This design was run with a modified .lib file in place of the original IHP SG13G2 PDK's. Gate delays, capacitances and power were changed (see the excerpt below), so these are not the results of the original IHP SG13G2. The PDK's .lef, .gds and wire RC files are unchanged.

File: src/rtl/seq_pattern_gen.sv
// Serial pattern generator: shifts a captured pattern out MSB-first, one bit per clock,
// with optional repetitions separated by GAP idle cycles and a start/busy/done handshake.
module seq_pattern_gen #(
  parameter int unsigned WIDTH = 8,
  parameter int unsigned CNT_W = 4,
  parameter int unsigned GAP   = 2,
  parameter int unsigned LEN_W = $clog2(WIDTH) + 1
) (
  input  logic             clock,
  input  logic             reset,
  input  logic             start,
  input  logic             abort,
  input  logic [WIDTH-1:0] pattern,
  input  logic [LEN_W-1:0] length,
  input  logic [CNT_W-1:0] reps,
  output logic             out,
  output logic             out_valid,
  output logic             busy,
  output logic             done
);

  localparam int unsigned GapW = (GAP > 1) ? $clog2(GAP) : 1;
  localparam logic [LEN_W-1:0] WidthL = LEN_W'(WIDTH);

  typedef enum logic [1:0] {StIdle, StSend, StGap, StDone} state_e;

  state_e           state_q;
  logic [WIDTH-1:0] pat_q;      // captured pattern, active field left-aligned to the MSB
  logic [WIDTH-1:0] shreg_q;    // bits still to send in the current repetition
  logic [LEN_W-1:0] len_q;
  logic [LEN_W-1:0] bit_idx_q;  // index of the bit currently on out
  logic [CNT_W-1:0] rep_q;
  logic [GapW-1:0]  gap_cnt_q;

  logic [LEN_W-1:0] len_c;
  logic [WIDTH-1:0] pat_al;

  always_comb begin
    len_c  = (length == '0 || length > WidthL) ? WidthL : length;
    pat_al = pattern << (WidthL - len_c);
  end

  always_ff @(posedge clock) begin
    if (reset) begin
      state_q   <= StIdle;
      pat_q     <= '0;
      shreg_q   <= '0;
      len_q     <= '0;
      bit_idx_q <= '0;
      rep_q     <= '0;
      gap_cnt_q <= '0;
      out       <= 1'b0;
      out_valid <= 1'b0;
      busy      <= 1'b0;
      done      <= 1'b0;
    end else if (abort) begin
      state_q   <= StIdle;
      out       <= 1'b0;
      out_valid <= 1'b0;
      busy      <= 1'b0;
      done      <= 1'b0;
    end else begin
      case (state_q)
        StIdle: begin
          done <= 1'b0;
          if (start) begin
            pat_q     <= pat_al;
            shreg_q   <= pat_al << 1;
            len_q     <= len_c;
            bit_idx_q <= len_c - 1'b1;
            rep_q     <= reps;
            out       <= pat_al[WIDTH-1];
            out_valid <= 1'b1;
            busy      <= 1'b1;
            state_q   <= StSend;
          end
        end
        StSend: begin
          if (bit_idx_q != '0) begin
            bit_idx_q <= bit_idx_q - 1'b1;
            out       <= shreg_q[WIDTH-1];
            shreg_q   <= shreg_q << 1;
          end else if (rep_q != '0) begin
            rep_q <= rep_q - 1'b1;
            if (GAP > 0) begin
              gap_cnt_q <= GapW'(GAP - 1);
              out       <= 1'b0;
              out_valid <= 1'b0;
              state_q   <= StGap;
            end else begin
              // Back-to-back reload keeps the stream gapless when GAP is zero.
              bit_idx_q <= len_q - 1'b1;
              out       <= pat_q[WIDTH-1];
              shreg_q   <= pat_q << 1;
            end
          end else begin
            out       <= 1'b0;
            out_valid <= 1'b0;
            busy      <= 1'b0;
            done      <= 1'b1;
            state_q   <= StDone;
          end
        end
        StGap: begin
          if (gap_cnt_q == '0) begin
            bit_idx_q <= len_q - 1'b1;
            out       <= pat_q[WIDTH-1];
            shreg_q   <= pat_q << 1;
            out_valid <= 1'b1;
            state_q   <= StSend;
          end else begin
            gap_cnt_q <= gap_cnt_q - 1'b1;
          end
        end
        StDone: begin
          done    <= 1'b0;
          state_q <= StIdle;
        end
        default: begin
          out       <= 1'b0;
          out_valid <= 1'b0;
          busy      <= 1'b0;
          done      <= 1'b0;
          state_q   <= StIdle;
        end
      endcase
    end
  end

endmodule

File: config.mk
export PLATFORM = ihp-sg13g2
export DESIGN_NAME = seq_pattern_gen
export DESIGN_NICKNAME = d
export VERILOG_FILES = /design/src/rtl/seq_pattern_gen.sv
export SDC_FILE = /design/constraint.sdc
export NUM_CORES = 1
export LEC_CHECK = 0
export BUFFER_PORTS_ARGS = -buffer_cell sg13g2_buf_2
export CAP_MARGIN = 10
export CORE_ASPECT_RATIO = 0.6
export CORE_MARGIN = 22
export CORE_UTILIZATION = 55
export CTS_CLUSTER_SIZE = 4
export DETAILED_ROUTE_END_ITERATION = 10
export LIB_FILES = /design/modified/sg13g2_stdcell_typ_1p20V_25C.lib
export PLACE_DENSITY = 0.79
export RECOVER_POWER = 100
export SYNTH_ARGS = -nofsm -noshare
export SYNTH_HDL_FRONTEND = slang
export SYNTH_SLANG_ARGS = --single-unit
export TNS_END_PERCENT = 10
File: constraint.sdc
create_clock -name clock -period 1.8 [get_ports clock]
set_clock_uncertainty 0.15 [all_clocks]
set_input_delay 0.09 -clock clock [delete_from_list [all_inputs] [get_ports clock]]
set_output_delay 0.09 -clock clock [all_outputs]
set_load 0.005 [all_outputs]
File: ihp-sg13g2_excerpts/config.mk
# Excerpt of ihp-sg13g2/config.mk
# The design's config.mk overrides what is set with ?=.
export DONT_USE_CELLS += \
sg13g2_lgcp_1 \
sg13g2_sighold \
sg13g2_slgcp_1 \
sg13g2_dfrbp_2
export IO_PLACER_V ?= Metal2
export IO_PLACER_H ?= Metal3
export CORE_MARGIN ?= 17.5
export PLACE_DENSITY ?= 0.65
export MIN_ROUTING_LAYER    ?= Metal2
export MAX_ROUTING_LAYER    ?= Metal5
File: ihp-sg13g2_excerpts/tech.lef
# Excerpt of ihp-sg13g2/lef/sg13g2_tech.lef
LAYER Metal1
  TYPE ROUTING ;
  DIRECTION HORIZONTAL ;
  PITCH 0.42 ;
  WIDTH 0.16 ;
END Metal1
LAYER Metal2
  TYPE ROUTING ;
  DIRECTION VERTICAL ;
  PITCH 0.48 ;
  WIDTH 0.20 ;
END Metal2
LAYER Metal3
  TYPE ROUTING ;
  DIRECTION HORIZONTAL ;
  PITCH 0.42 ;
  WIDTH 0.20 ;
END Metal3
LAYER Metal4
  TYPE ROUTING ;
  DIRECTION VERTICAL ;
  PITCH 0.48 ;
  WIDTH 0.20 ;
END Metal4
LAYER Metal5
  TYPE ROUTING ;
  DIRECTION HORIZONTAL ;
  PITCH 0.42 ;
  WIDTH 0.20 ;
END Metal5
# Excerpt of ihp-sg13g2/lef/sg13g2_stdcell.lef
SITE CoreSite
  CLASS CORE ;
  SIZE 0.48 BY 3.78 ;
END CoreSite
File: ihp-sg13g2_excerpts/setRC.tcl
# Excerpt of ihp-sg13g2/setRC.tcl
# Resistance in kohm and capacitance in pF, per um of wire. Final timing uses extracted values instead.
set_layer_rc -layer Metal2 -resistance 2.53519E-03 -capacitance 1.69121E-04
set_layer_rc -layer Metal3 -resistance 1.54329E-03 -capacitance 1.82832E-04
set_layer_rc -layer Metal4 -resistance 6.31424E-04 -capacitance 1.66454E-04
set_layer_rc -layer Metal5 -resistance 6.84051E-04 -capacitance 8.57431E-05
set_wire_rc -signal -resistance 2.07259E-03 -capacitance 1.73072E-04
set_wire_rc -clock -resistance 2.48603E-03 -capacitance 1.44812E-04
File: ihp-sg13g2_excerpts/modified/cells.lib
/* Modified .lib (not the original IHP SG13G2 values) */
/* An excerpt, not the whole library; the values are the modified ones that the flow read. It holds,
   for a selection of cell families, the type with the most instances after synthesis (run 1). It
   also covers part of the worst setup path after synthesis (run 1). Delay tables are given for some
   arcs of that path, cut to the rows and columns near its slews and loads. Of an arc's conditions,
   only those that set its delay on the path are kept. Further tables are examples, with their first
   few index points only. Other cells, attributes and tables are omitted. */
/* /design/modified/sg13g2_stdcell_typ_1p20V_25C.lib (modified) */
library (sg13g2_stdcell_typ_1p20V_25C) {
  delay_model : table_lookup;
  capacitive_load_unit (1,pf);
  leakage_power_unit : "1pW";
  time_unit : "1ns";
  voltage_unit : "1V";
  nom_voltage : 1.2;
  power_lut_template (POWER_7x7ds1) {
    variable_1 : input_transition_time;
    variable_2 : total_output_net_capacitance;
  }
  lu_table_template (TIMING_DELAY_7x7ds1) {
    variable_1 : input_net_transition;
    variable_2 : total_output_net_capacitance;
  }
  power_lut_template (passive_POWER_7x1ds1) {
    variable_1 : input_transition_time;
  }
  cell (sg13g2_a21oi_1) {
    area : 9.072;
    cell_leakage_power : 177.439;
    pin (Y) {
      direction : "output";
      function : "!((A1*A2)+B1)";
      internal_power () {
        related_pin : "B1";
        rise_power (POWER_7x7ds1) {
          index_1 ("0.0186, 0.0966, 0.174");
          index_2 ("0.001, 0.0234, 0.039");
          values ( \
            "0.00127877, 0.00153391, 0.00151038", \
            "0.00124488, 0.00139201, 0.00141939", \
            "0.00133269, 0.00134835, 0.00138228" \
          );
        }
      }
    }
    pin (A1) {
      direction : "input";
      capacitance : 0.00271253;
      rise_capacitance : 0.00268733;
      fall_capacitance : 0.00273773;
    }
    pin (A2) {
      direction : "input";
      capacitance : 0.00274454;
      rise_capacitance : 0.00278624;
      fall_capacitance : 0.00270284;
    }
    pin (B1) {
      direction : "input";
      capacitance : 0.00259046;
      rise_capacitance : 0.00265392;
      fall_capacitance : 0.00252701;
    }
  }
  cell (sg13g2_a221oi_1) {
    area : 14.5152;
    pin (Y) {
      direction : "output";
      function : "!((A1*A2)+(B1*B2)+C1)";
      timing () {
        related_pin : "B2";
        timing_sense : negative_unate;
        timing_type : combinational;
        when : "(A1 * !A2 * B1 * !C1)";
        cell_rise (TIMING_DELAY_7x7ds1) {
          index_1 ("0.0186, 0.0966");
          index_2 ("0.001, 0.0234, 0.039");
          values ( \
            "0.128803, 0.36828, 0.532984", \
            "0.16352, 0.405108, 0.570211" \
          );
        }
      }
    }
    pin (A1) {
      direction : "input";
      capacitance : 0.0026699;
      rise_capacitance : 0.00264712;
      fall_capacitance : 0.00269266;
    }
    pin (A2) {
      direction : "input";
      capacitance : 0.00270222;
      rise_capacitance : 0.00274568;
      fall_capacitance : 0.00265877;
    }
    pin (B1) {
      direction : "input";
      capacitance : 0.00263208;
      rise_capacitance : 0.00262459;
      fall_capacitance : 0.00263956;
    }
    pin (B2) {
      direction : "input";
      capacitance : 0.00271853;
      rise_capacitance : 0.00277672;
      fall_capacitance : 0.00266035;
    }
    pin (C1) {
      direction : "input";
      capacitance : 0.00257031;
      rise_capacitance : 0.00264003;
      fall_capacitance : 0.00250059;
    }
  }
  cell (sg13g2_and3_1) {
    area : 12.7008;
    cell_leakage_power : 230.259;
    pin (X) {
      direction : "output";
      function : "(A*B*C)";
      timing () {
        related_pin : "A";
        timing_sense : positive_unate;
        timing_type : combinational;
        cell_rise (TIMING_DELAY_7x7ds1) {
          index_1 ("0.0186, 0.0966");
          index_2 ("0.001, 0.0234, 0.039");
          values ( \
            "0.0809104, 0.148957, 0.188524", \
            "0.10953, 0.178036, 0.217862" \
          );
        }
      }
    }
    pin (A) {
      direction : "input";
      capacitance : 0.00284001;
      rise_capacitance : 0.00283203;
      fall_capacitance : 0.00284797;
    }
    pin (B) {
      direction : "input";
      capacitance : 0.00281614;
      rise_capacitance : 0.00286331;
      fall_capacitance : 0.00276896;
    }
    pin (C) {
      direction : "input";
      capacitance : 0.00282518;
      rise_capacitance : 0.0028858;
      fall_capacitance : 0.00276455;
    }
  }
  cell (sg13g2_buf_1) {
    area : 7.2576;
    cell_leakage_power : 294.546;
    pin (X) {
      direction : "output";
      function : "A";
    }
    pin (A) {
      direction : "input";
      capacitance : 0.0026029;
      rise_capacitance : 0.00263664;
      fall_capacitance : 0.00256916;
    }
  }
  cell (sg13g2_buf_8) {
    area : 23.5872;
    pin (X) {
      direction : "output";
      function : "A";
      timing () {
        related_pin : "A";
        timing_sense : positive_unate;
        timing_type : combinational;
        cell_rise (TIMING_DELAY_7x7ds1) {
          index_1 ("0.0966, 0.174, 0.3294");
          index_2 ("0.001, 0.1872");
          values ( \
            "0.103046, 0.184465", \
            "0.130104, 0.213682", \
            "0.169228, 0.257716" \
          );
        }
      }
    }
    pin (A) {
      direction : "input";
      capacitance : 0.00985065;
      rise_capacitance : 0.0100152;
      fall_capacitance : 0.00968613;
    }
  }
  cell (sg13g2_dfrbpq_1) {
    area : 48.9888;
    cell_leakage_power : 1189.5;
    pin (Q) {
      direction : "output";
      function : "IQ";
      timing () {
        related_pin : "CLK";
        timing_sense : non_unate;
        timing_type : rising_edge;
        cell_fall (TIMING_DELAY_7x7ds1) {
          index_1 ("0.0186, 0.0966");
          index_2 ("0.001, 0.0234, 0.039");
          values ( \
            "0.124971, 0.169386, 0.197422", \
            "0.155434, 0.199951, 0.228098" \
          );
        }
      }
    }
    pin (CLK) {
      direction : "input";
      capacitance : 0.00249271;
      rise_capacitance : 0.00267242;
      fall_capacitance : 0.00228306;
      internal_power () {
        rise_power (passive_POWER_7x1ds1) {
          index_1 ("0.0186, 0.0966");
          values ( \
            "0.00718042, 0.00692933" \
          );
        }
      }
    }
    pin (D) {
      direction : "input";
      capacitance : 0.00127766;
      rise_capacitance : 0.00126858;
      fall_capacitance : 0.00128675;
    }
    pin (RESET_B) {
      direction : "input";
      capacitance : 0.00457799;
      rise_capacitance : 0.00458693;
      fall_capacitance : 0.00457054;
    }
    ff (IQ,IQN) {
      clear : "RESET_B'";
      clocked_on : "CLK";
      next_state : "D";
    }
  }
  cell (sg13g2_inv_1) {
    area : 5.4432;
    cell_leakage_power : 84.4243;
    pin (Y) {
      direction : "output";
      function : "!(A)";
      timing () {
        related_pin : "A";
        timing_sense : negative_unate;
        timing_type : combinational;
        cell_rise (TIMING_DELAY_7x7ds1) {
          index_1 ("0.0186, 0.0966, 0.174");
          index_2 ("0.001, 0.0234");
          values ( \
            "0.0158348, 0.0653706", \
            "0.0306717, 0.0980818", \
            "0.0380837, 0.123993" \
          );
        }
      }
    }
    pin (A) {
      direction : "input";
      capacitance : 0.00232263;
      rise_capacitance : 0.00236455;
      fall_capacitance : 0.00228073;
    }
  }
  cell (sg13g2_mux2_1) {
    area : 18.144;
    cell_leakage_power : 578.897;
    pin (X) {
      direction : "output";
      function : "(!S*A0)+(S*A1)";
      timing () {
        related_pin : "A0";
        timing_sense : positive_unate;
        timing_type : combinational;
        cell_rise (TIMING_DELAY_7x7ds1) {
          index_1 ("0.0186, 0.0966, 0.174");
          index_2 ("0.001, 0.0234, 0.039");
          values ( \
            "0.0598771, 0.1134, 0.147043", \
            "0.0867929, 0.140568, 0.174284", \
            "0.105109, 0.159561, 0.193385" \
          );
        }
      }
    }
    pin (A0) {
      direction : "input";
      capacitance : 0.00280836;
      rise_capacitance : 0.00285124;
      fall_capacitance : 0.00276546;
    }
    pin (A1) {
      direction : "input";
      capacitance : 0.00291346;
      rise_capacitance : 0.00295617;
      fall_capacitance : 0.00287074;
    }
    pin (S) {
      direction : "input";
      capacitance : 0.00510081;
      rise_capacitance : 0.00514756;
      fall_capacitance : 0.00505407;
    }
  }
  cell (sg13g2_nand2_1) {
    area : 7.2576;
    cell_leakage_power : 151.117;
    pin (Y) {
      direction : "output";
      function : "!(A*B)";
      timing () {
        related_pin : "A";
        timing_sense : negative_unate;
        timing_type : combinational;
        cell_rise (TIMING_DELAY_7x7ds1) {
          index_1 ("0.0186, 0.0966");
          index_2 ("0.001, 0.0234");
          values ( \
            "0.0188559, 0.072094", \
            "0.0362756, 0.107496" \
          );
        }
      }
    }
    pin (A) {
      direction : "input";
      capacitance : 0.00282821;
      rise_capacitance : 0.00286909;
      fall_capacitance : 0.00278734;
    }
    pin (B) {
      direction : "input";
      capacitance : 0.00291856;
      rise_capacitance : 0.00303411;
      fall_capacitance : 0.002803;
    }
  }
  cell (sg13g2_nor2_1) {
    area : 7.2576;
    cell_leakage_power : 162.53;
    pin (Y) {
      direction : "output";
      function : "!(A+B)";
    }
    pin (A) {
      direction : "input";
      capacitance : 0.00328393;
      rise_capacitance : 0.00325315;
      fall_capacitance : 0.00331471;
    }
    pin (B) {
      direction : "input";
      capacitance : 0.00315258;
      rise_capacitance : 0.00323219;
      fall_capacitance : 0.00307297;
    }
  }
  cell (sg13g2_nor3_2) {
    area : 16.3296;
    pin (Y) {
      direction : "output";
      function : "!(A+B+C)";
      timing () {
        related_pin : "B";
        timing_sense : negative_unate;
        timing_type : combinational;
        cell_rise (TIMING_DELAY_7x7ds1) {
          index_1 ("0.0186, 0.0966");
          index_2 ("0.001, 0.0468");
          values ( \
            "0.0847537, 0.352907", \
            "0.116909, 0.391019" \
          );
        }
      }
    }
    pin (A) {
      direction : "input";
      capacitance : 0.00622047;
      rise_capacitance : 0.00614942;
      fall_capacitance : 0.00629151;
    }
    pin (B) {
      direction : "input";
      capacitance : 0.00621194;
      rise_capacitance : 0.00621016;
      fall_capacitance : 0.00621372;
    }
    pin (C) {
      direction : "input";
      capacitance : 0.0060176;
      rise_capacitance : 0.0062026;
      fall_capacitance : 0.00583258;
    }
  }
  cell (sg13g2_nor4_2) {
    area : 21.7728;
    pin (Y) {
      direction : "output";
      function : "!(A+B+C+D)";
      timing () {
        related_pin : "A";
        timing_sense : negative_unate;
        timing_type : combinational;
        cell_rise (TIMING_DELAY_7x7ds1) {
          index_1 ("0.0186, 0.0966");
          index_2 ("0.001, 0.0468");
          values ( \
            "0.145677, 0.505809", \
            "0.179025, 0.539877" \
          );
        }
      }
    }
    pin (A) {
      direction : "input";
      capacitance : 0.00621959;
      rise_capacitance : 0.00614774;
      fall_capacitance : 0.00629143;
    }
    pin (B) {
      direction : "input";
      capacitance : 0.00617453;
      rise_capacitance : 0.00615579;
      fall_capacitance : 0.00619326;
    }
    pin (C) {
      direction : "input";
      capacitance : 0.00612582;
      rise_capacitance : 0.00615616;
      fall_capacitance : 0.00609549;
    }
    pin (D) {
      direction : "input";
      capacitance : 0.00597669;
      rise_capacitance : 0.00617617;
      fall_capacitance : 0.0057772;
    }
  }
  cell (sg13g2_o21ai_1) {
    area : 9.072;
    cell_leakage_power : 265.944;
    pin (Y) {
      direction : "output";
      function : "!((A1+A2)*B1)";
      timing () {
        related_pin : "A1";
        timing_sense : negative_unate;
        timing_type : combinational;
        cell_rise (TIMING_DELAY_7x7ds1) {
          index_1 ("0.0186, 0.0966, 0.174");
          index_2 ("0.001, 0.0234, 0.039");
          values ( \
            "0.05481, 0.183374, 0.271407", \
            "0.0781856, 0.209946, 0.298211", \
            "0.0933849, 0.232687, 0.321275" \
          );
        }
      }
      internal_power () {
        related_pin : "B1";
        rise_power (POWER_7x7ds1) {
          index_1 ("0.0186, 0.0966, 0.174");
          index_2 ("0.001, 0.0234, 0.039");
          values ( \
            "0.00112199, 0.00146223, 0.00145718", \
            "0.00102038, 0.00130586, 0.00133168", \
            "0.00111862, 0.00121003, 0.00130036" \
          );
        }
      }
    }
    pin (A1) {
      direction : "input";
      capacitance : 0.00323669;
      rise_capacitance : 0.00332561;
      fall_capacitance : 0.00314776;
    }
    pin (A2) {
      direction : "input";
      capacitance : 0.00320698;
      rise_capacitance : 0.00338644;
      fall_capacitance : 0.00302751;
    }
    pin (B1) {
      direction : "input";
      capacitance : 0.00308124;
      rise_capacitance : 0.00316764;
      fall_capacitance : 0.00299485;
    }
  }
  cell (sg13g2_or2_1) {
    area : 9.072;
    cell_leakage_power : 193.024;
    pin (X) {
      direction : "output";
      function : "(A+B)";
      timing () {
        related_pin : "A";
        timing_sense : positive_unate;
        timing_type : combinational;
        cell_rise (TIMING_DELAY_7x7ds1) {
          index_1 ("0.0186, 0.0966");
          index_2 ("0.001, 0.0234");
          values ( \
            "0.0479117, 0.10399", \
            "0.0795008, 0.136024" \
          );
        }
      }
    }
    pin (A) {
      direction : "input";
      capacitance : 0.00251812;
      rise_capacitance : 0.00250849;
      fall_capacitance : 0.00252775;
    }
    pin (B) {
      direction : "input";
      capacitance : 0.00234306;
      rise_capacitance : 0.00239594;
      fall_capacitance : 0.00229018;
    }
  }
  cell (sg13g2_tiehi) {
    area : 7.2576;
    cell_leakage_power : 101.035;
    pin (L_HI) {
      direction : "output";
      function : "1";
    }
  }
  cell (sg13g2_xnor2_1) {
    area : 14.5152;
    cell_leakage_power : 264.883;
    pin (Y) {
      direction : "output";
      function : "!(A^B)";
      timing () {
        related_pin : "A";
        timing_sense : non_unate;
        timing_type : combinational;
        cell_rise (TIMING_DELAY_7x7ds1) {
          index_1 ("0.0186, 0.0966, 0.174");
          index_2 ("0.001, 0.0234, 0.039");
          values ( \
            "0.041885, 0.14354, 0.212787", \
            "0.0630921, 0.168309, 0.237837", \
            "0.0762663, 0.189703, 0.259831" \
          );
        }
      }
    }
    pin (A) {
      direction : "input";
      capacitance : 0.00562179;
      rise_capacitance : 0.00565498;
      fall_capacitance : 0.0055886;
    }
    pin (B) {
      direction : "input";
      capacitance : 0.00508831;
      rise_capacitance : 0.00510961;
      fall_capacitance : 0.00506701;
    }
  }
}
The following results are with the modified .lib, not the original.
Cells and area after synthesis (run 1), for the excerpt's cell types --
Cells by type:
- o21ai_1 | count 35, area 317.5 um^2
- dfrbpq_1 | count 34, area 1665.6 um^2
- nor2_1 | count 28, area 203.2 um^2
- a21oi_1 | count 27, area 244.9 um^2
- nand2_1 | count 19, area 137.9 um^2
- inv_1 | count 12, area 65.3 um^2
- buf_1 | count 10, area 72.6 um^2
- mux2_1 | count 8, area 145.2 um^2
- a221oi_1 | count 7, area 101.6 um^2
- or2_1 | count 6, area 54.4 um^2
- buf_8 | count 3, area 70.8 um^2
- and3_1 | count 3, area 38.1 um^2
- nor3_2 | count 2, area 32.7 um^2
- nor4_2 | count 1, area 21.8 um^2
- xnor2_1 | count 1, area 14.5 um^2
- tiehi | count 1, area 7.3 um^2
- types not in the excerpt (19) | count 88, area 948.4 um^2
- all cells | count 285, area 4141.8 um^2

Worst setup path after synthesis (run 1), arc by arc --
No wires, ideal clock.
Start of the path: kind register to register, launch clock arrival 0.0000 ns
Arcs:
- dfrbpq_1 | pins CLK->Q, transitions rise->fall, slew at the input 0.0000 ns, fanout 4, load capacitance 0.0140 pF, cell delay 0.1434 ns
- nor4_2 | pins A->Y, transitions fall->rise, slew at the input 0.0419 ns, fanout 4, load capacitance 0.0153 pF, cell delay 0.2683 ns
- nor3_2 | pins B->Y, transitions rise->fall, slew at the input 0.2481 ns, fanout 2, load capacitance 0.0088 pF, cell delay 0.1261 ns
- nor3_2 | pins B->Y, transitions fall->rise, slew at the input 0.0858 ns, fanout 3, load capacitance 0.0153 pF, cell delay 0.1978 ns
- buf_8 | pins A->X, transitions rise->rise, slew at the input 0.1783 ns, fanout 10, load capacitance 0.0317 pF, cell delay 0.1450 ns
- nor2_2 | pins A->Y, transitions rise->fall, slew at the input 0.0400 ns, fanout 1, load capacitance 0.0027 pF, cell delay 0.0431 ns
- a221oi_1 | pins B2->Y, transitions fall->rise, slew at the input 0.0350 ns, fanout 1, load capacitance 0.0013 pF, cell delay 0.1390 ns
At the end point: arrival 1.0627 ns, data required time 1.5341 ns, slack 0.4714 ns

The following results are with the modified .lib, not the original.
==> impl_metrics.py, run 1 <==
metrics = {
    "sta": {
        "setup_viol": 0,
        "hold_viol_final": 0,
        "worst_slack_ns": 0.0700,
        "slew_headroom_pct": 84.8,
        "fin_tns_setup_ns": 0,
        "fin_crit_sh_pct": 96.1,
        "rsz0062_at_grt": "no",
        "period_needed_ns": 1.73,
        "drv_fanout": 0,
        "fmax_mhz": 578,
        "finalMaxSlewViolations": 0,
        "worst_pin_slew_ns": 0.382,
    },
    "placement": {
        "io_buffers": 23,
        "dp_slack_ns": 0.242,
        "gp_congestion": 0.473,
        "place_inst": 352,
        "dp_hpwl_microns": 6760,
    },
    "worst_setup_path": {
        "cp_max_fo": 8,
        "worst_path_most_repeated_cell": "buf_2",
        "crit_type": "in -> reg",
        "reg2reg_to": "rep_q[3]",
        "required_ns": 1.82,
        "worst-r2r-setup-slack_ns": 0.17,
        "worstPathCellList": "dlygate4sd3_1 -> buf_2 -> or2_1 -> nor3_1 -> nor3_2 -> buf_2 -> nor2_1 -> a21o_1",
        "regToRegStartpoint": "bit_idx_q[3]",
        "slowest_delay_ns": 0.40,
        "start_kind": "primary input",
        "worstRegToRegCells": 5,
        "end_kind": "flip-flop",
        "cp.arrival_ns": 1.75,
        "crit_slowest_cell": "dlygate4sd3_1",
    },
    "floorplan": {
        "core_sq_mm": 0.00719,
        "die_w_microns": 156,
        "fp.dieH_microns": 111,
        "initial_utilization_pct": 57.6,
        "tap_cells": 0,
        "rows": 17,
        "fp.dieArea_sq_mm": 0.0174,
        "ios": 24,
    },
    "cells_and_area": {
        "diodes": 0,
        "area_growth_pct": 18.2,
        "drive_gt1_share_pct": 8.80,
        "final_cells": 375,
        "layout.nets": 391,
    },
    "pwr": {
        "swShare_pct": 26.6,
        "pwr_density_cell_mw_per_mm2": 273,
        "p_int_uw": 979,
        "clockPowerShare_pct": 27.4,
        "p_leak_uw": 0.307,
        "vdd_drop_max_v": 0.00325,
        "p_comb_share_pct": 18.5,
        "p_seq_share_pct": 54.1,
        "netSwitchingPower_uw": 355,
    },
    "worst_hold_path": {
        "min_path_type": "in -> reg",
        "hp-start": "reps[3]",
        "worstHoldEndpoint": "rep_q[3]",
        "holdPathStages": 5,
    },
    "synth": {
        "post_synth.cell_area_avg_sq_um": 14.5,
        "ys.flop_type": "dfrbpq_1",
        "syn_inst": 285,
        "yosysWarnings": 1,
        "ys_seq_elements": 34,
        "yosysSeqAreaShare_pct": 40.2,
        "syn-cell-area_sq_mm": 0.00414,
        "ys_types": 35,
    },
    "drt": {
        "routed_wirelength_microns": 8510,
        "drt_first_pass_iters": 4,
        "viasPerCell": 6.08,
        "wl_metal2_microns": 4120,
        "dr_total_vias": 2279,
        "route.metal4.wl_microns": 186,
        "wl_metal3_microns": 4210,
        "first_iter_violations": 164,
        "drc": 0,
        "wl_per_cell_microns": 22.7,
        "antenna_left": 0,
    },
    "grt": {
        "grt_max_degree": 9,
        "grt_use_total_pct": 7.09,
        "antenna_found_initial": 0,
        "grt_remaining_overflow": 0,
        "grt_pass1_wl_microns": 14000,
        "grt_pass1_vias": 2375,
    },
    "clock_tree": {
        "htreeDepth": 3,
        "clock-sinks": 34,
        "clk_pin_slew_ns": 0.05,
        "cts_buffers": 9,
        "cts_tree": "built",
        "clock_latency_ns": 0.26,
        "clockRootBuffer": "buf_4",
        "cts_buffer_depth": 2,
    },
    "run_status": {
        "status": "finished, final reports clean",
    },
    "job": {
        "max_cap_violations": 0,
    },
}
[routing by layer]
metal	vias to the layer above	GRT usage (%)	part of all wire, %
Metal5	-	0	0
Metal1	1183	-	-
Metal4	0	0	2.2
Metal2	1036	16.3	48
Metal3	60	12.5	49
[cell type report]
cell class              instances  area, sq um
fillers                       379         2290
repair buffers                 61          550
tie cells                      34          247
inverters                      12         65.3
multi-input cells             219         2200
flip-flops and latches         34         1670
clock buffers                  15          174
[power groups by stage]
stage	combinational [uW]	clock, uW	sequential [uW]
CTS	240	378	722
floorplan	167	0	723
detailed placement	230	0	731
global route	273	410	726
finish	246	366	722
global placement	227	0	729
[cell usage in the layout (no fill, tap or decap), types with 10 or more instances in the layout]
master / synthesis / final
nand2b_1: 10 / 10
nand2_1: 19 / 19
nand3_1: 18 / 18
tiehi: 1 / 34
dfrbpq_1: 34 / 34
a22oi_1: 13 / 13
o21ai_1: 35 / 35
buf_1: 10 / 40
a21oi_1: 27 / 28
buf_2: 5 / 19
inv_1: 12 / 12
nor2_1: 28 / 28
[sequential cells by signal, summed over array words and instances (netlist names)]
name and flops:
pat_q 8, shreg_q 7, bit_idx_q 4, len_q 4, rep_q 4, state_q 2, busy 1, done 1
gap_cnt_q 1, out 1, out_valid 1
[how the worst max path moves through the flow]
stage                       startpoint          to
final                            abort  shreg_q[3]
after global routing             abort  shreg_q[3]
after CTS                        abort  shreg_q[5]
after detailed placement  bit_idx_q[3]  shreg_q[5]
after global placement       length[0]         out
after floorplan           bit_idx_q[3]  shreg_q[1]
[cells by family (layout without fill, tap and decap cells)]
logic type / count (synthesis) / in the layout / synth area share (%)
buffers and inverters: 31 / 88 / 6.48
other: 1 / 34 / 0.175
AOI/OAI and AO/OA: 89 / 89 / 21.6
and+or+nand+nor: 118 / 118 / 25.9
muxes: 10 / 10 / 4.91
DFF: 34 / 34 / 40.2
xor gates and xnor gates: 2 / 2 / 0.701
[cells in the mapped netlist (5+ instances only)]
library cell,count,area (sq um)
nand2_1,19,138
a221oi_1,7,102
dfrbpq_1,34,1670
o21ai_1,35,318
a22oi_1,13,141
nor3_1,7,63.5
buf_2,5,45.4
or2_1,6,54.4
mux2_1,8,145
nand2b_1,10,90.7
a21o_1,6,76.2
nor2b_1,6,54.4
inv_1,12,65.3
buf_1,10,72.6
nand3_1,18,163
a21oi_1,27,245
nor2_1,28,203
nand3b_1,7,88.9
[critical path: cells and delay by family]
kind                   cells  cell delay [ns]
AOI/OAI and AO/OA          1             0.16
buffers and inverters      3             0.71
and+or+nand+nor            4             0.77
[timing repair]
action,CTS,global route
gates resized for setup,0,0
hold buffers,8,0
hold endpoints to repair,12,0
setup buffers,0,0
endpoints found under the setup margin,0,0
[stage by stage]
stage	hold slack [ns]	power [uW]	util, %	instance area (sq um)
6_report	0.0204	1340	68.1	4900
5_1_grt	0.00382	1410	68.1	4900
4_1_cts	0.00582	1340	68.3	4910
3_5_place_dp	0.0944	961	64.1	4610
3_3_place_gp	0.0926	956	64.1	4610
2_1_floorplan	0.0431	890	-	4380
Power figures use the tool's default switching activity.
==> run 2: changes to the inputs <==
CAP_MARGIN = unset   (was 10)
CORE_UTILIZATION = 45   (was 55)
PLACE_DENSITY = 0.67   (was 0.79)
The following results are with the modified .lib, not the original.
==> run 2 against run 1 <==
Via count decreased by 3.2%. Combinational power shrank 2%. Critical endpoint is now len_q[3]. Largest power group unchanged. Sequential power is essentially flat. Largest cell class unchanged. Hold slack got worse by 0.00092 ns.
==> impl_metrics.py, run 2 (synthesis gave the netlist of run 1 again) <==
metrics = {
    "run_status": {
        "status": "finished, final reports clean",
    },
    "cells_and_area": {
        "diodes": 0,
        "layout_common_cells": "38 x buf_1, 35 x o21ai_1, 34 x dfrbpq_1, 34 x tiehi, 28 x nor2_1",
        "layout.nets": 388,
        "largest_register": "pat_q",
        "final_common_cell": "buf_1",
        "largest_reg_flops": 8,
        "drive_gt1_share_pct": 9.14,
        "final_cells": 372,
        "seq_area_sq_mm": 0.00167,
        "fill_cells": 534,
        "multi_input_area_sq_mm": 0.00220,
        "area_growth_pct": 17.6,
        "reg.largest.list": "pat_q (8), shreg_q (7)",
    },
    "worst_setup_path": {
        "slowest_delay_ns": 0.40,
        "start_kind": "primary input",
        "cp.arrival_ns": 1.61,
        "required_ns": 1.79,
        "worst_path_most_repeated_cell": "buf_1",
        "crit_type": "in -> reg",
        "end_kind": "flip-flop",
        "worstPathCellList": "dlygate4sd3_1 -> buf_1 -> or2_1 -> nor3_2 -> buf_1 -> buf_1 -> nor2_1 -> nor3_1",
        "crit_slowest_cell": "dlygate4sd3_1",
        "cp_num_buf_inv": 4,
        "cp_max_fo": 8,
        "critPathTopFamily": "buffers and inverters",
    },
    "clock_tree": {
        "cts_buffer_depth": 2,
        "cts_buffers": 9,
        "clockRootBuffer": "buf_4",
        "clock_latency_ns": 0.26,
        "htreeDepth": 3,
        "cts_tree": "built",
        "postCtsSetupBuffers": 0,
        "clock-sinks": 34,
        "clk_pin_slew_ns": 0.04,
    },
    "worst_hold_path": {
        "min_path_type": "in -> reg",
    },
    "grt": {
        "antenna_found_initial": 0,
        "metal3_usage_pct": 11.0,
        "metal2_usage_pct": 13.9,
        "grt_remaining_overflow": 0,
        "grt_max_degree": 9,
        "grt_pass1_vias": 2367,
        "grt.busiest_layer": "Metal2",
        "grt_pass1_wl_microns": 14000,
        "grt_use_total_pct": 6.15,
        "grt.metal4_usage_pct": 0,
    },
    "placement": {
        "gp_congestion": 0.471,
        "dp_slack_ns": 0.230,
        "dp_hpwl_microns": 6800,
        "io_buffers": 23,
        "place_inst": 350,
    },
    "sta": {
        "worst_pin_slew_ns": 0.359,
        "fin_crit_sh_pct": 90.3,
        "fin_tns_setup_ns": 0,
        "rsz0062_at_grt": "no",
        "setup_viol": 0,
        "fmax_mhz": 615,
        "period_needed_ns": 1.62,
        "worst_slack_ns": 0.175,
        "hold_viol_final": 0,
        "finalMaxSlewViolations": 0,
        "slew_headroom_pct": 85.7,
        "drv_fanout": 0,
        "hold_slack_ns": 0.0195,
    },
    "pwr": {
        "p_leak_uw": 0.482,
        "power_uw": 1340,
        "vdd_drop_max_v": 0.00397,
        "pwr_density_cell_mw_per_mm2": 275,
    },
    "floorplan": {
        "fp.dieArea_sq_mm": 0.0199,
        "tap_cells": 0,
        "core_sq_mm": 0.00886,
        "initial_utilization_pct": 46.8,
        "rows": 19,
        "die_w_microns": 168,
        "fp.dieH_microns": 118,
        "ios": 24,
    },
    "drt": {
        "viasPerCell": 5.93,
        "wl_per_cell_microns": 23.1,
        "drc": 0,
        "first_iter_violations": 98,
        "drt_first_pass_iters": 4,
        "dr_total_vias": 2205,
        "routed_wirelength_microns": 8590,
        "antenna_left": 0,
    },
    "job": {
        "max_cap_violations": 0,
    },
}
## run 2: cell types whose count changed in the layout (fill, tap and decap cells not counted)
cell | previous run | this run
a21oi_2 | 0 | 1
dlygate4sd3_1 | 8 | 7
a21oi_1 | 28 | 27
buf_1 | 40 | 38
## run 2: cell type report
| type | instances | share of cell area, % |
|---|---|---|
| inverters | 12 | 1.34 |
| clock buffers | 15 | 3.58 |
| multi-input cells | 219 | 45.2 |
| repair buffers | 58 | 10.7 |
| tie cells | 34 | 5.07 |
| flip-flops and latches | 34 | 34.2 |
## run 2: through the flow
step,utilization (%),cell area (sq um)
floorplan,-,4380
global placement,51.9,4600
detailed placement,51.9,4600
CTS,55.2,4890
global route,55.0,4870
finish,55.0,4870
## run 2: worst paths after layout
kind	from	to	slack, ns	cells past startpoint
worst min-delay path	reps[1]	rep_q[1]	0.02	4
worst min register to register	done	done	0.10	2
worst max register to register	bit_idx_q[3]	shreg_q[5]	0.21	7
worst max-delay path	abort	len_q[3]	0.18	8
## run 2: timing repair
item	4_1_cts	5_1_grt
endpoints found under the setup margin	0	2
gates resized for setup	0	1
hold buffers	7	0
hold endpoints to repair	17	0
## run 2: worst min-delay path, delay by kind of cell
family | cells | cell delay (ns)
AOI/OAI and AO/OA | 1 | 0.09
buffers and inverters | 1 | 0.06
and+or+nand+nor | 1 | 0.07
muxes | 1 | 0.07
## run 2: where the power goes
part / switching, uW / internal, uW
Sequential: 23.0 / 700
Combinational: 148 / 93.5
Clock: 192 / 185
Total: 362 / 978
## run 2: layer usage
metal / wire length (microns) / up-vias
Metal3: 4370 / 23
Metal5: 0 / -
Metal4: 136 / 0
Metal1: - / 1179
Metal2: 4080 / 1003
==> run 3: changes to the inputs <==
CORE_UTILIZATION = 40   (was 45)
PLACE_DENSITY = 0.56   (was 0.67)
The following results are with the modified .lib, not the original.
==> run 3 against run 2 <==
Non-clock buffer count is 3 higher. Via count is 0.59% lower. Clock-buffer cell count stayed put. Die area is 8.5% higher. Sequential power hardly changed. Routed wire length is 5.1% higher. First-iteration DRC count is 2.0% lower. Register-to-register slack worse by 0.04 ns. Critical path depth stayed put. Combinational power is 2% higher. Largest cell class unchanged.
==> impl_metrics.py, run 3 (synthesis gave the netlist of run 1 again) <==
metrics = {
    "cells_and_area": {
        "post-route-util_pct": 49.4,
        "largest_register": "pat_q",
        "final_cells": 375,
        "area_growth_pct": 18.1,
        "layout_common_cells": "39 x buf_1, 35 x o21ai_1, 34 x dfrbpq_1, 34 x tiehi",
        "largest_reg_flops": 8,
        "final_common_cell": "buf_1",
        "reg.largest.list": "pat_q (8), shreg_q (7)",
        "diodes": 0,
        "drive_gt1_share_pct": 8.80,
        "layout.nets": 391,
    },
    "worst_setup_path": {
        "end_kind": "flip-flop",
        "crit_type": "in -> reg",
        "regToRegStartpoint": "state_q[0]",
        "required_ns": 1.81,
        "worst-r2r-setup-slack_ns": 0.17,
        "start_kind": "primary input",
        "reg2reg_to": "bit_idx_q[1]",
        "cp_max_fo": 8,
        "cp.arrival_ns": 1.68,
        "worstRegToRegCells": 9,
    },
    "sta": {
        "fin_tns_setup_ns": 0,
        "fmax_mhz": 599,
        "rsz0062_at_grt": "no",
        "finalMaxSlewViolations": 0,
        "hold_slack_ns": 0.0256,
        "slew_headroom_pct": 84.1,
        "period_needed_ns": 1.67,
        "fin_crit_sh_pct": 92.8,
        "worst_pin_slew_ns": 0.398,
        "setup_viol": 0,
        "worst_slack_ns": 0.130,
        "drv_fanout": 0,
        "hold_viol_final": 0,
    },
    "clock_tree": {
        "clk_pin_slew_ns": 0.05,
        "htreeDepth": 3,
        "cts_buffers": 9,
        "clockRootBuffer": "buf_4",
        "cts_buffer_depth": 2,
        "postCtsSetupBuffers": 0,
        "clock-sinks": 34,
        "clock_latency_ns": 0.25,
        "cts_tree": "built",
    },
    "floorplan": {
        "core_sq_mm": 0.00991,
        "rows": 20,
        "die_w_microns": 175,
        "fp.dieArea_sq_mm": 0.0215,
        "ios": 24,
        "tap_cells": 0,
        "initial_utilization_pct": 41.8,
        "fp.dieH_microns": 123,
    },
    "drt": {
        "first_iter_violations": 96,
        "routed_wirelength_microns": 9020,
        "drt_first_pass_iters": 4,
        "dr_total_vias": 2192,
        "viasPerCell": 5.85,
        "wl_per_cell_microns": 24.1,
        "drc": 0,
        "antenna_left": 0,
    },
    "pwr": {
        "p_leak_uw": 0.596,
        "pwr_density_cell_mw_per_mm2": 274,
        "vdd_drop_max_v": 0.00743,
    },
    "placement": {
        "place_inst": 352,
        "dp_slack_ns": 0.172,
        "io_buffers": 23,
        "gp_congestion": 0.475,
        "dp_hpwl_microns": 7290,
    },
    "job": {
        "max_cap_violations": 0,
    },
    "worst_hold_path": {
        "min_path_type": "in -> reg",
        "hp-start": "reps[2]",
        "holdPathStages": 5,
        "worstHoldEndpoint": "rep_q[2]",
    },
    "grt": {
        "grt_remaining_overflow": 0,
        "antenna_found_initial": 0,
        "grt_pass1_wl_microns": 14600,
        "grt_pass1_vias": 2408,
        "grt_max_degree": 9,
        "grt_use_total_pct": 5.89,
    },
    "run_status": {
        "status": "finished, final reports clean",
    },
}
-- run 3: worst max-delay path: stages --
cell,delay [ns]
dlygate4sd3_1,0.39
buf_1,0.14
buf_1,0.21
buf_1,0.14
nor2_1,0.14
o21ai_1,0.06
a21oi_1,0.08
dlygate4sd3_1,0.41
-- run 3: final cells by class --
class	count	area [sq um]
clock buffer	15	174
inverter	12	65.3
timing repair buffer	61	552
tie	34	247
multi-input combinational	219	2190
fill	616	5020
sequential	34	1670
-- run 3: report_power, final --
part	switching, uW	total [uW]	internal, uW
logic	151	246	94.8
registers	23.5	724	701
clock network	185	370	185
total	359	1340	980
-- run 3: how the worst max path moves through the flow --
stage,start,to,slack [ns],depth (start not counted)
after global placement,bit_idx_q[0],shreg_q[7],0.21,7
after floorplan,bit_idx_q[3],shreg_q[1],0.47,6
final,reset,out_valid,0.13,8
after global routing,state_q[0],bit_idx_q[1],0.03,9
after CTS,state_q[0],bit_idx_q[1],0.16,9
after detailed placement,state_q[0],bit_idx_q[1],0.17,9
-- run 3: what timing repair did --
item,CTS,global route
setup endpoints to repair,0,2
hold buffers,8,0
endpoints found under the hold margin,14,0
gates resized for setup,0,1
-- run 3: stage by stage --
| stage | total power [uW] | cell area, sq um |
|---|---|---|
| after floorplan | 890 | 4380 |
| final | 1340 | 4890 |
| after global routing | 1420 | 4890 |
| after global placement | 967 | 4620 |
| after detailed placement | 967 | 4620 |
| after CTS | 1350 | 4920 |
-- run 3: routing by layer --
metal | wire length, microns | part of all wire, % | track usage [%] | up-vias
Metal4 | 79 | 0.88 | 0 | 3
Metal2 | 4150 | 46 | 12.1 | 977
Metal1 | - | - | - | 1187
Metal3 | 4780 | 53 | 11.5 | 25
Metal5 | 8 | 0.089 | 0 | -
